## src/rtl/binary_mul_pkg.sv

```systemverilog
// Shared types and helpers for the binary_mul family of multipliers.
package binary_mul_pkg;

    typedef enum logic [1:0] {
        IDLE = 2'd0,
        RUN  = 2'd1,
        DONE = 2'd2
    } mul_state_e;

    function automatic int unsigned cnt_width(input int unsigned w);
        return $clog2(w);
    endfunction

endpackage

```

## src/rtl/binary_mul_seq.sv

```systemverilog
// Sequential shift-add multiplier: one multiplier bit per enabled cycle, W cycles per product.
// Signed mode multiplies magnitudes and negates the result when the operand signs differ.
module binary_mul_seq
    import binary_mul_pkg::*;
#(
    parameter int unsigned W      = 13,
    parameter bit          SIGNED = 1'b0
) (
    input  logic           clk,
    input  logic           rst,
    input  logic           en,
    input  logic           in_valid,
    output logic           in_ready,
    input  logic [W-1:0]   a,
    input  logic [W-1:0]   b,
    output logic           out_valid,
    input  logic           out_ready,
    output logic [2*W-1:0] p
);

    localparam int unsigned CW = cnt_width(W);

    mul_state_e     state_q, state_d;
    logic [CW-1:0]  cnt_q, cnt_d;
    logic [W-1:0]   mcand_q, mcand_d;
    logic [W-1:0]   hi_q, hi_d;
    logic [W-1:0]   lo_q, lo_d;
    logic           neg_q, neg_d;
    logic [2*W-1:0] p_q, p_d;

    logic [W:0]     addend;
    logic [W:0]     sum;
    logic [2*W-1:0] prod;

    // Magnitude of -2^(W-1) is 2^(W-1), which still fits in W unsigned bits.
    function automatic logic [W-1:0] mag(input logic [W-1:0] x);
        return (SIGNED && x[W-1]) ? -x : x;
    endfunction

    // lo holds the remaining multiplier bits and fills with product bits as it shifts right.
    assign addend = lo_q[0] ? {1'b0, mcand_q} : '0;
    assign sum    = {1'b0, hi_q} + addend;
    assign prod   = {sum[W:1], sum[0], lo_q[W-1:1]};

    always_comb begin
        state_d = state_q;
        cnt_d   = cnt_q;
        mcand_d = mcand_q;
        hi_d    = hi_q;
        lo_d    = lo_q;
        neg_d   = neg_q;
        p_d     = p_q;
        if (en) begin
            unique case (state_q)
                IDLE: begin
                    if (in_valid) begin
                        mcand_d = mag(a);
                        lo_d    = mag(b);
                        hi_d    = '0;
                        cnt_d   = '0;
                        neg_d   = SIGNED ? (a[W-1] ^ b[W-1]) : 1'b0;
                        state_d = RUN;
                    end
                end
                RUN: begin
                    hi_d  = prod[2*W-1:W];
                    lo_d  = prod[W-1:0];
                    cnt_d = cnt_q + CW'(1);
                    if (cnt_q == CW'(W - 1)) begin
                        p_d     = neg_q ? -prod : prod;
                        state_d = DONE;
                    end
                end
                DONE: begin
                    if (out_ready) begin
                        state_d = IDLE;
                    end
                end
                default: state_d = IDLE;
            endcase
        end
    end

    always_ff @(posedge clk or posedge rst) begin
        if (rst) begin
            state_q <= IDLE;
            cnt_q   <= '0;
            mcand_q <= '0;
            hi_q    <= '0;
            lo_q    <= '0;
            neg_q   <= 1'b0;
            p_q     <= '0;
        end else begin
            state_q <= state_d;
            cnt_q   <= cnt_d;
            mcand_q <= mcand_d;
            hi_q    <= hi_d;
            lo_q    <= lo_d;
            neg_q   <= neg_d;
            p_q     <= p_d;
        end
    end

    assign in_ready  = (state_q == IDLE);
    assign out_valid = (state_q == DONE);
    assign p         = p_q;

endmodule
```

## config.mk

```make
export PLATFORM = asap7
export DESIGN_NAME = binary_mul_seq
export DESIGN_NICKNAME = d
export VERILOG_FILES = /design/src/rtl/binary_mul_pkg.sv /design/src/rtl/binary_mul_seq.sv
export SDC_FILE = /design/constraint.sdc
export NUM_CORES = 1
export LEC_CHECK = 0
export BUFFER_PORTS_ARGS = -buffer_cell BUFx2_ASAP7_75t_R
export CAP_MARGIN = 20
export CELL_PAD_IN_SITES_DETAIL_PLACEMENT = 0
export CELL_PAD_IN_SITES_GLOBAL_PLACEMENT = 1
export CORE_MARGIN = 1.5
export CORE_UTILIZATION = 48
export CORNER = TC
export CTS_BUF_LIST = BUFx16f_ASAP7_75t_R
export DETAILED_ROUTE_END_ITERATION = 7
export PLACE_DENSITY = 0.82
export SYNTH_ARGS = -nofsm -noshare
export SYNTH_HDL_FRONTEND = slang
export SYNTH_SLANG_ARGS = --single-unit
```

## constraint.sdc

```tcl
# times in ps, capacitances in fF
create_clock -name clk -period 671 [get_ports clk]
set_input_delay 33.55 -clock clk [delete_from_list [all_inputs] [get_ports clk]]
set_output_delay 33.55 -clock clk [all_outputs]
set_load 0.5 [all_outputs]
```

==> results.yml, run 1 <==
status:
  status: "complete, no violations"
clocking:
  postCtsSetupRepairBufs: 0
  clkTransAtPathRegs_ps: 11
  cts_root_buffer: "BUFx16f"
  cts_tree: "done"
  htreeDepth: 3
  hold_buffers: 0
  cts_made_buffers: 9
  ctsResizeCount: 0
  clock_sinks: 71
  clk_latency_ps: 49
  cts_buffer_depth: 2
setup_path:
  cp.arrival_ps: 467
  worst-r2r-cell-count: 8
  cp_max_fo: 44
  endpoint_kind: "register"
  worstReg2RegEnd: "p[24]$_DFFE_PP0P_"
  ff2ff_setup_slack_ps: 245
  cp_data_required_time_ps: 712
  rr_startpoint: "lo_q[0]$_DFFE_PP0P_"
  worst-setup-path-type: "reg2reg"
  startpoint: "lo_q[0]$_DFFE_PP0P_"
  startpoint_type: "register"
sta:
  min_period_over_period_pct: 63.50
  setup_viol: 0
  rsz0062_at_grt: "false"
  finalHoldViolations: 0
  worst_pin_slew_ps: 224.0
  drv_slew: 0
  fin_skew_ps: 5.088
  finalCriticalPeriod_ps: 426.1
  slew_headroom_pct: 30.01
  fmax_mhz: 2347
  whs_ps: 8.244
  setup-tns-final_ps: 0
route:
  drt-wirelength-per-cell_um: 1.931
  via_count: 4575
  wl_um: 1284
  ant_nets: 0
  drc: 0
  viasPerCell: 6.880
  drtIter0Drc: 97
  firstDrtPassIters: 4
yosys:
  synthTopCellsByCount: "DFFASRHQNx1, INVx1, OA21x2, NAND2x1, BUFx2"
  synth_adder_area_share_pct: 1.303
  yosys.area_share.simple_pct: 18.38
  synth_compound_area_share_pct: 24.65
  synthFlopType: "DFFASRHQNx1"
  synth_top_cell_area_share_pct: 40.78
  yosys.area.top_type: "DFFASRHQNx1"
  synth_seq_area_share_pct: 40.78
  synth_comb_area_leader: "compound AO/OA/AOI/OAI gates"
  syn_area_um2: 66.00
  synth_xor_xnor_area_share_pct: 6.097
  syn_inst: 469
  yosys-top-cells-area: "DFFASRHQNx1, OA21x2, XNOR2x2"
  ys_warn_count: 1
  synth-async-reset-ratio_pct: 100.0
  netlist-cell-type-count: 41
  synth-seq-cells: 71
  yosysMostFrequentCell: "DFFASRHQNx1"
  avgSynthCellArea_um2: 0.1407
placement:
  io_buffers: 58
  gp_congestion: 0.5225
  dp_hpwl_um: 913.5
floorplan:
  start_util_pct: 49.90
  pin_count: 59
  die_area_um2: 216.9
  core_um2: 132.3
  die_h_um: 14.73
  core.rowCount: 42
  die_width_um: 14.73
power:
  internal_power_w: 0.0005968
  p_comb_share_pct: 53.6
  p_clk_share_pct: 15.4
  peakVddDrop_uv: 3548
  seqPwrFrac_pct: 31.0
  switching_power_w: 0.0003764
  p_leak_nw: 50.29
  p_sw_share_pct: 38.67
  p_per_area_nw_per_um2: 12780
final_layout:
  drive_gt1_share_pct: 33.73
  final_nets: 608
  diodes: 0
  utilization_pct: 57.58
  syn2layout_area_growth_pct: 15.40
grt:
  grt_max_degree: 72
  grt_util_all_layers_pct: 7.511
  grt_overflow: 0
  grt_pass1_vias: 4174
  grt_pass1_wl_um: 2060
hold_path:
  min_to: "mcand_q[12]$_DFFE_PP0P_"
  min_path_type: "in2reg"
  hold_start: "a[12]"
  hold_depth: 2
job:
  maxCapViolations: 0
==> registers in the layout (all words and copies together), names as in the netlist <==
signal,count
lo_q,13
cnt_q,4
state_q,2
hi_q,13
mcand_q,13
p,26
==> kinds of logic (layout without fill, tap and decap cells) <==
| family | after synthesis | count (layout) |
|---|---|---|
| xor+xnor | 25 | 25 |
| other cells | 1 | 71 |
| simple gates | 133 | 133 |
| compound gates | 138 | 138 |
| fa+ha+maj | 6 | 6 |
| flops | 71 | 71 |
| buf+inv | 95 | 137 |
==> metal layers <==
metal	wire length, um	track usage (%)
M2	513	17.02
M3	632	14.78
M4	85	2.103
M5	53	2.908
M6	0	0
M7	0	0
==> power groups by stage <==
stage | Clock (W) | Combinational (W) | Sequential (W)
after floorplan | 0 | 0.000513 | 0.000260
after global placement | 0 | 0.000516 | 0.000302
after detailed placement | 0 | 0.000521 | 0.000304
after CTS | 0.000151 | 0.000523 | 0.000302
after global routing | 0.000155 | 0.000549 | 0.000308
final | 0.000150 | 0.000522 | 0.000302
==> worst max-delay path by stage <==
stage | endpoint | slack [ps] | cells after the start
3_3_place_gp | p[24]$_DFFE_PP0P_ | 250 | 8
2_1_floorplan | p[24]$_DFFE_PP0P_ | 172 | 13
6_report | p[24]$_DFFE_PP0P_ | 245 | 8
5_1_grt | p[24]$_DFFE_PP0P_ | 230 | 8
4_1_cts | p[24]$_DFFE_PP0P_ | 243 | 8
3_5_place_dp | p[24]$_DFFE_PP0P_ | 245 | 8
==> critical path, stage by stage (launching register included) <==
cell and delay, ps:
DFFASRHQNx1 73, BUFx3 66, INVx2 48, OA21x2 31, OR3x1 28, AO33x2 48
AO221x2 44, OR4x1 37, OA211x2 38
==> metrics by stage <==
step	worst slack (ps)	total power [W]	cells	area, um2
2_1_floorplan	172.3	0.0007726	539	69.07
3_3_place_gp	250.0	0.0008179	649	72.87
3_5_place_dp	244.8	0.0008246	649	72.87
4_1_cts	243.3	0.0009753	665	76.17
5_1_grt	230.4	0.001012	665	76.17
6_report	244.9	0.0009732	665	76.17
==> layout by cell type (no fill, tap or decap), types with 18 or more instances in the layout <==
master       Yosys  layout
BUFx2           26      58
DFFASRHQNx1     71      71
OA21x2          40      40
TIEHIx1          1      71
AO21x1          22      22
XNOR2x2         23      23
AND2x2          18      18
INVx1           59      60
NAND2x1         38      38
AOI21x1         18      18
==> cell type report <==
cell class	instances	area, um2
flip-flops and latches	71	26.91
multi-input cells	302	33.29
repair buffers	60	4.403
well taps	84	2.449
tie cells	71	3.106
fillers	765	56.10
clock buffers	9	2.887
clock inverters	7	0.4082
inverters	61	2.712
Note: power is estimated with default switching activity, not from simulation.
==> run 2, diff against run 1 <==
- ABC_AREA: not set -> 1
- CORE_UTILIZATION: 48 -> 42
- PLACE_DENSITY: 0.82 -> 0.76
- clock period: 671 -> 360 ps (I/O delays scaled with it)
==> results.yml, run 2 <==
status:
  status: "complete, no violations"
floorplan:
  die_width_um: 15.01
  pin_count: 59
  core_um2: 142.4
  start_util_pct: 42.53
  die_area_um2: 225.2
  core.rowCount: 44
  die_h_um: 15.01
final_layout:
  layout_commonest_cell: "BUFx2"
  largest_register_ff_count: 26
  syn2layout_area_growth_pct: 24.03
  final_nets: 625
  drive_gt1_share_pct: 25.08
  diodes: 0
  layout_common_cells: "BUFx2, INVx1, DFFASRHQNx1, TIEHIx1, NOR2x1"
clocking:
  cts_buffer_depth: 2
  cts_tree: "done"
  clock_sinks: 71
  htreeDepth: 3
  clkTransAtPathRegs_ps: 11
  cts_made_buffers: 9
  ctsResizeCount: 0
  clk_latency_ps: 48
  cts_root_buffer: "BUFx16f"
setup_path:
  cp_max_fo: 16
  worst-r2r-cell-count: 6
  cp_data_required_time_ps: 387
  cp.arrival_ps: 348
  critPathSlowestCell: "DFFASRHQNx1"
  critPathMaxStageDelay_ps: 69
  crit_chain: "INVx1 > AND3x1 > AND2x2 > INVx2 > NOR2x1 > AO21x1"
  ff2ff_setup_slack_ps: 39
  startpoint_type: "register"
  worst-setup-path-type: "reg2reg"
  endpoint_kind: "register"
  cp_top_family: "simple AND/OR/NAND/NOR gates"
  startpoint: "state_q[0]$_DFFE_PP0P_"
  worstReg2RegEnd: "p[16]$_DFFE_PP0P_"
  rr_startpoint: "state_q[0]$_DFFE_PP0P_"
  crit_buf_inv: 2
yosys:
  yosysMostFrequentCell: "INVx1"
  syn_area_um2: 60.57
  yosys.area.top_type: "DFFASRHQNx1"
  synth_top_cell_area_share_pct: 44.44
  synthTopCellsByCount: "INVx1, DFFASRHQNx1, NOR2x1, AO21x1, NAND2x1"
  syn_inst: 438
  ys_warn_count: 1
  synthFlopType: "DFFASRHQNx1"
  yosys-top-cells-area: "DFFASRHQNx1, NOR2x1, AO21x1"
  netlist-cell-type-count: 30
  synth_seq_area_share_pct: 44.44
  avgSynthCellArea_um2: 0.1383
  synth-async-reset-ratio_pct: 100.0
  synth-seq-cells: 71
sta:
  min_period_over_period_pct: 89.20
  fin_skew_ps: 4.938
  worst_pin_slew_ps: 122.1
  finalHoldViolations: 0
  setup-tns-final_ps: 0
  slew_headroom_pct: 61.83
  whs_ps: 8.552
  drv_slew: 0
  finalCriticalPeriod_ps: 321.1
  fmax_mhz: 3114
  rsz0062_at_grt: "false"
  setup_viol: 0
placement:
  io_buffers: 58
  dp_hpwl_um: 899.2
  gp_congestion: 0.5293
route:
  ant_nets: 0
  drtIter0Drc: 83
  wl_um: 1174
  viasPerCell: 5.969
  firstDrtPassIters: 4
  drc: 0
  drt-wirelength-per-cell_um: 1.711
  via_count: 4095
grt:
  grt_pass1_vias: 3993
  grt_overflow: 0
  grt_pass1_wl_um: 1916
  grt_max_degree: 47
  grt_util_all_layers_pct: 6.578
power:
  p_leak_nw: 53.41
  peakVddDrop_uv: 3696
  p_per_area_nw_per_um2: 16250
  p_total_w: 0.001221
hold_path:
  min_path_type: "in2async"
job:
  maxCapViolations: 0
-- run 2: layout make-up --
cell class	instances	area (um2)
clock buffer	9	2.887
inverter	78	3.485
sequential	71	26.91
tie	71	3.106
tap	88	2.566
multi-input combinational	273	28.78
fill	750	67.30
clock inverter	7	0.4811
timing repair buffer	89	6.896
-- run 2: what timing repair did --
action | 4_1_cts | 5_1_grt
endpoints found under the setup margin | 0 | 3
setup buffers | 0 | 1
endpoints found under the hold margin | 35 | 0
hold buffers | 19 | 0
-- run 2: worst max-delay path by stage --
| stage | slack (ps) | end | cells past startpoint |
|---|---|---|---|
| floorplan | 28 | hi_q[11]$_DFFE_PP0P_ | 11 |
| global route | 27 | hi_q[11]$_DFFE_PP0P_ | 10 |
| CTS | 14 | p[24]$_DFFE_PP0P_ | 10 |
| detailed placement | 11 | hi_q[11]$_DFFE_PP0P_ | 10 |
| global placement | 20 | p[24]$_DFFE_PP0P_ | 10 |
| finish | 39 | p[16]$_DFFE_PP0P_ | 6 |
-- run 2: cells by family (layout without fill, tap and decap cells) --
logic type | Yosys count | after routing | synth area share [%]
compound gates | 119 | 119 | 21.09
xor+xnor | 19 | 19 | 5.079
fa+ha+maj | 1 | 1 | 0.3370
buf+inv | 93 | 183 | 7.968
flops | 71 | 71 | 44.44
other cells | 1 | 71 | 0.07222
simple gates | 134 | 134 | 21.02
-- run 2: power breakdown --
group | internal, W | switching [W] | total, W
clock network | 0.000177 | 0.000105 | 0.000283
registers | 0.000334 | 0.0000749 | 0.000409
logic | 0.000241 | 0.000288 | 0.000529
-- run 2: metrics by stage --
step	utilization (%)	area (um2)	cells	setup WS [ps]
after floorplan	-	63.63	508	28.30
after global placement	49.30	70.22	650	19.98
after detailed placement	49.30	70.22	650	10.90
after CTS	52.64	74.97	685	13.51
after global routing	52.74	75.12	686	27.36
final	52.74	75.12	686	38.86
-- run 2: per-layer routing --
metal	vias up	wire [um]	part of all wire (%)	GRT usage, %
M7	-	0	0	0
M6	0	0	0	0
M5	0	47	4.0	2.514
M4	45	88	7.5	2.270
M3	186	571	49	12.74
M2	2243	467	40	14.73
M1	1621	-	-	-
-- run 2: worst min-delay path, delay by kind of cell --
kind / cells / cell delay (ps)
buffers and inverters: 3 / 73
==> run 3, diff against run 2 <==
--- a/config.mk
+++ b/config.mk
@@ -16,5 +16,5 @@
 export CTS_BUF_LIST = BUFx16f_ASAP7_75t_R
 export DETAILED_ROUTE_END_ITERATION = 7
-export PLACE_DENSITY = 0.76
+export PLACE_DENSITY_LB_ADDON = 0.1
 export SYNTH_ARGS = -nofsm -noshare
 export SYNTH_HDL_FRONTEND = slang
==> constraint.sdc (replaced) <==
# times in ps, capacitances in fF
create_clock -name clk -period 360 [get_ports clk]
set_input_delay 36 -clock clk [delete_from_list [all_inputs] [get_ports clk]]
set_output_delay 36 -clock clk [all_outputs]
set_load 0.5 [all_outputs]
==> results.yml, run 3 (synthesis results as in run 2) <==
final_layout:
  final_nets: 602
  layout_commonest_cell: "INVx1"
  design_area_um2: 73.34
  diodes: 0
  utilization_pct: 51.49
  drive_gt1_share_pct: 22.26
  layout_common_cells: "INVx1, DFFASRHQNx1, TIEHIx1"
  largest_register_ff_count: 26
  syn2layout_area_growth_pct: 21.09
  fill_cells: 800
route:
  viasPerCell: 6.104
  ant_nets: 0
  m4_length_um: 85
  drt-wirelength-per-cell_um: 1.772
  drc: 0
  via_count: 4047
  wl_um: 1175
  drtIter0Drc: 91
  firstDrtPassIters: 2
  wl_m2_um: 490
  wl_m3_um: 550
floorplan:
  pin_count: 59
  die_width_um: 15.01
  start_util_pct: 42.53
  core.rowCount: 44
  die_area_um2: 225.2
  core_um2: 142.4
  die_h_um: 15.01
sta:
  min_period_over_period_pct: 95.73
  finalCriticalPeriod_ps: 344.6
  finalHoldViolations: 0
  setup_viol: 0
  rsz0062_at_grt: "false"
  drv_slew: 0
  fin_skew_ps: 4.118
  slew_headroom_pct: 45.30
  fmax_mhz: 2902
  setup-tns-final_ps: 0
  worst_pin_slew_ps: 175.1
setup_path:
  crit_chain: "BUFx3 > NOR2x2 > XOR2x2 > NOR2x1 > AOI21x1 > OAI21x1 > XOR2x2 > NAND2x1 > OA21x2"
  endpoint_kind: "register"
  critPathMaxStageDelay_ps: 86
  cp_data_required_time_ps: 388
  worst-setup-path-type: "reg2reg"
  startpoint_type: "register"
  critPathSlowestCell: "DFFASRHQNx1"
  cp.arrival_ps: 373
  cp_max_fo: 7
  cpMostUsedCell: "XOR2x2"
clocking:
  cts_root_buffer: "BUFx16f"
  cts_tree: "done"
  hold_buffers: 0
  clkTransAtPathRegs_ps: 11
  ctsResizeCount: 0
  clk_latency_ps: 48
  htreeDepth: 3
  cts_made_buffers: 9
  clock_sinks: 71
  cts_buffer_depth: 2
  postCtsSetupRepairBufs: 0
power:
  peakVddDrop_uv: 3706
  p_leak_nw: 51.50
  p_per_area_nw_per_um2: 16480
placement:
  gp_congestion: 0.5230
  io_buffers: 58
  dpl-instance-area_um2: 69.95
  dp_hpwl_um: 869.8
grt:
  grt_pass1_wl_um: 1918
  grt_pass1_vias: 3882
  grt_max_degree: 37
  grt_util_all_layers_pct: 6.675
  grt_overflow: 0
job:
  maxCapViolations: 0
status:
  status: "complete, no violations"
hold_path:
  min_path_type: "in2reg"
## run 3: cell type report
| class | instances | area (um2) | share of cell area, % |
|---|---|---|---|
| clock inverter | 7 | 0.4957 | 0.6759 |
| sequential | 71 | 26.91 | 36.70 |
| timing repair buffer | 66 | 5.103 | 6.958 |
| tie | 71 | 3.106 | 4.235 |
| multi-input combinational | 273 | 28.78 | 39.24 |
| inverter | 78 | 3.485 | 4.751 |
| clock buffer | 9 | 2.887 | 3.936 |
| tap | 88 | 2.566 | 3.499 |
## run 3: routing by layer
layer  track usage (%)  part of all wire [%]  vias up
M7                   0                     0        -
M6                   0                     0        0
M5               2.748                   4.1        0
M4               2.235                   7.2       46
M3               12.49                    47      176
M2               15.36                    42     2249
M1                   -                     -     1576
## run 3: worst paths after layout
path                                      start                endpoint  slack, ps  cells past startpoint
setup / recovery            lo_q[0]$_DFFE_PP0P_       p[19]$_DFFE_PP0P_         15                      9
hold / removal                             a[1]  mcand_q[1]$_DFFE_PP0P_          9                      2
setup reg to reg            lo_q[0]$_DFFE_PP0P_       p[19]$_DFFE_PP0P_         15                      9
hold reg to reg            lo_q[12]$_DFFE_PP0P_    lo_q[12]$_DFFE_PP0P_         61                      1
max in group asynchronous                   rst        p[9]$_DFFE_PP0P_        226                      3
min in group asynchronous                   rst     lo_q[5]$_DFFE_PP0P_         19                      2
## run 3: where the power goes
group / internal [W] / switching [W]
Clock: 0.000178 / 0.000108
Combinational: 0.000230 / 0.000279
Sequential: 0.000334 / 0.0000791
## run 3: worst max-delay path, delay by kind of cell (launching register included)
family | cells | cell delay (ps)
AO/OA/AOI/OAI | 3 | 59
XOR/XNOR | 2 | 76
buffers and inverters | 1 | 44
flip-flops | 1 | 86
AND/OR/NAND/NOR | 3 | 54
## run 3: stage by stage
step           instances  hold WS [ps]  power (W)  worst slack [ps]
3_5_place_dp         647         59.89  0.0009300             14.30
6_report             663         8.930   0.001209             15.38
2_1_floorplan        508         42.50  0.0008446             28.30
5_1_grt              663         8.004   0.001262           0.01851
4_1_cts              663         7.528   0.001219             15.29
3_3_place_gp         647         59.55  0.0009278             15.11
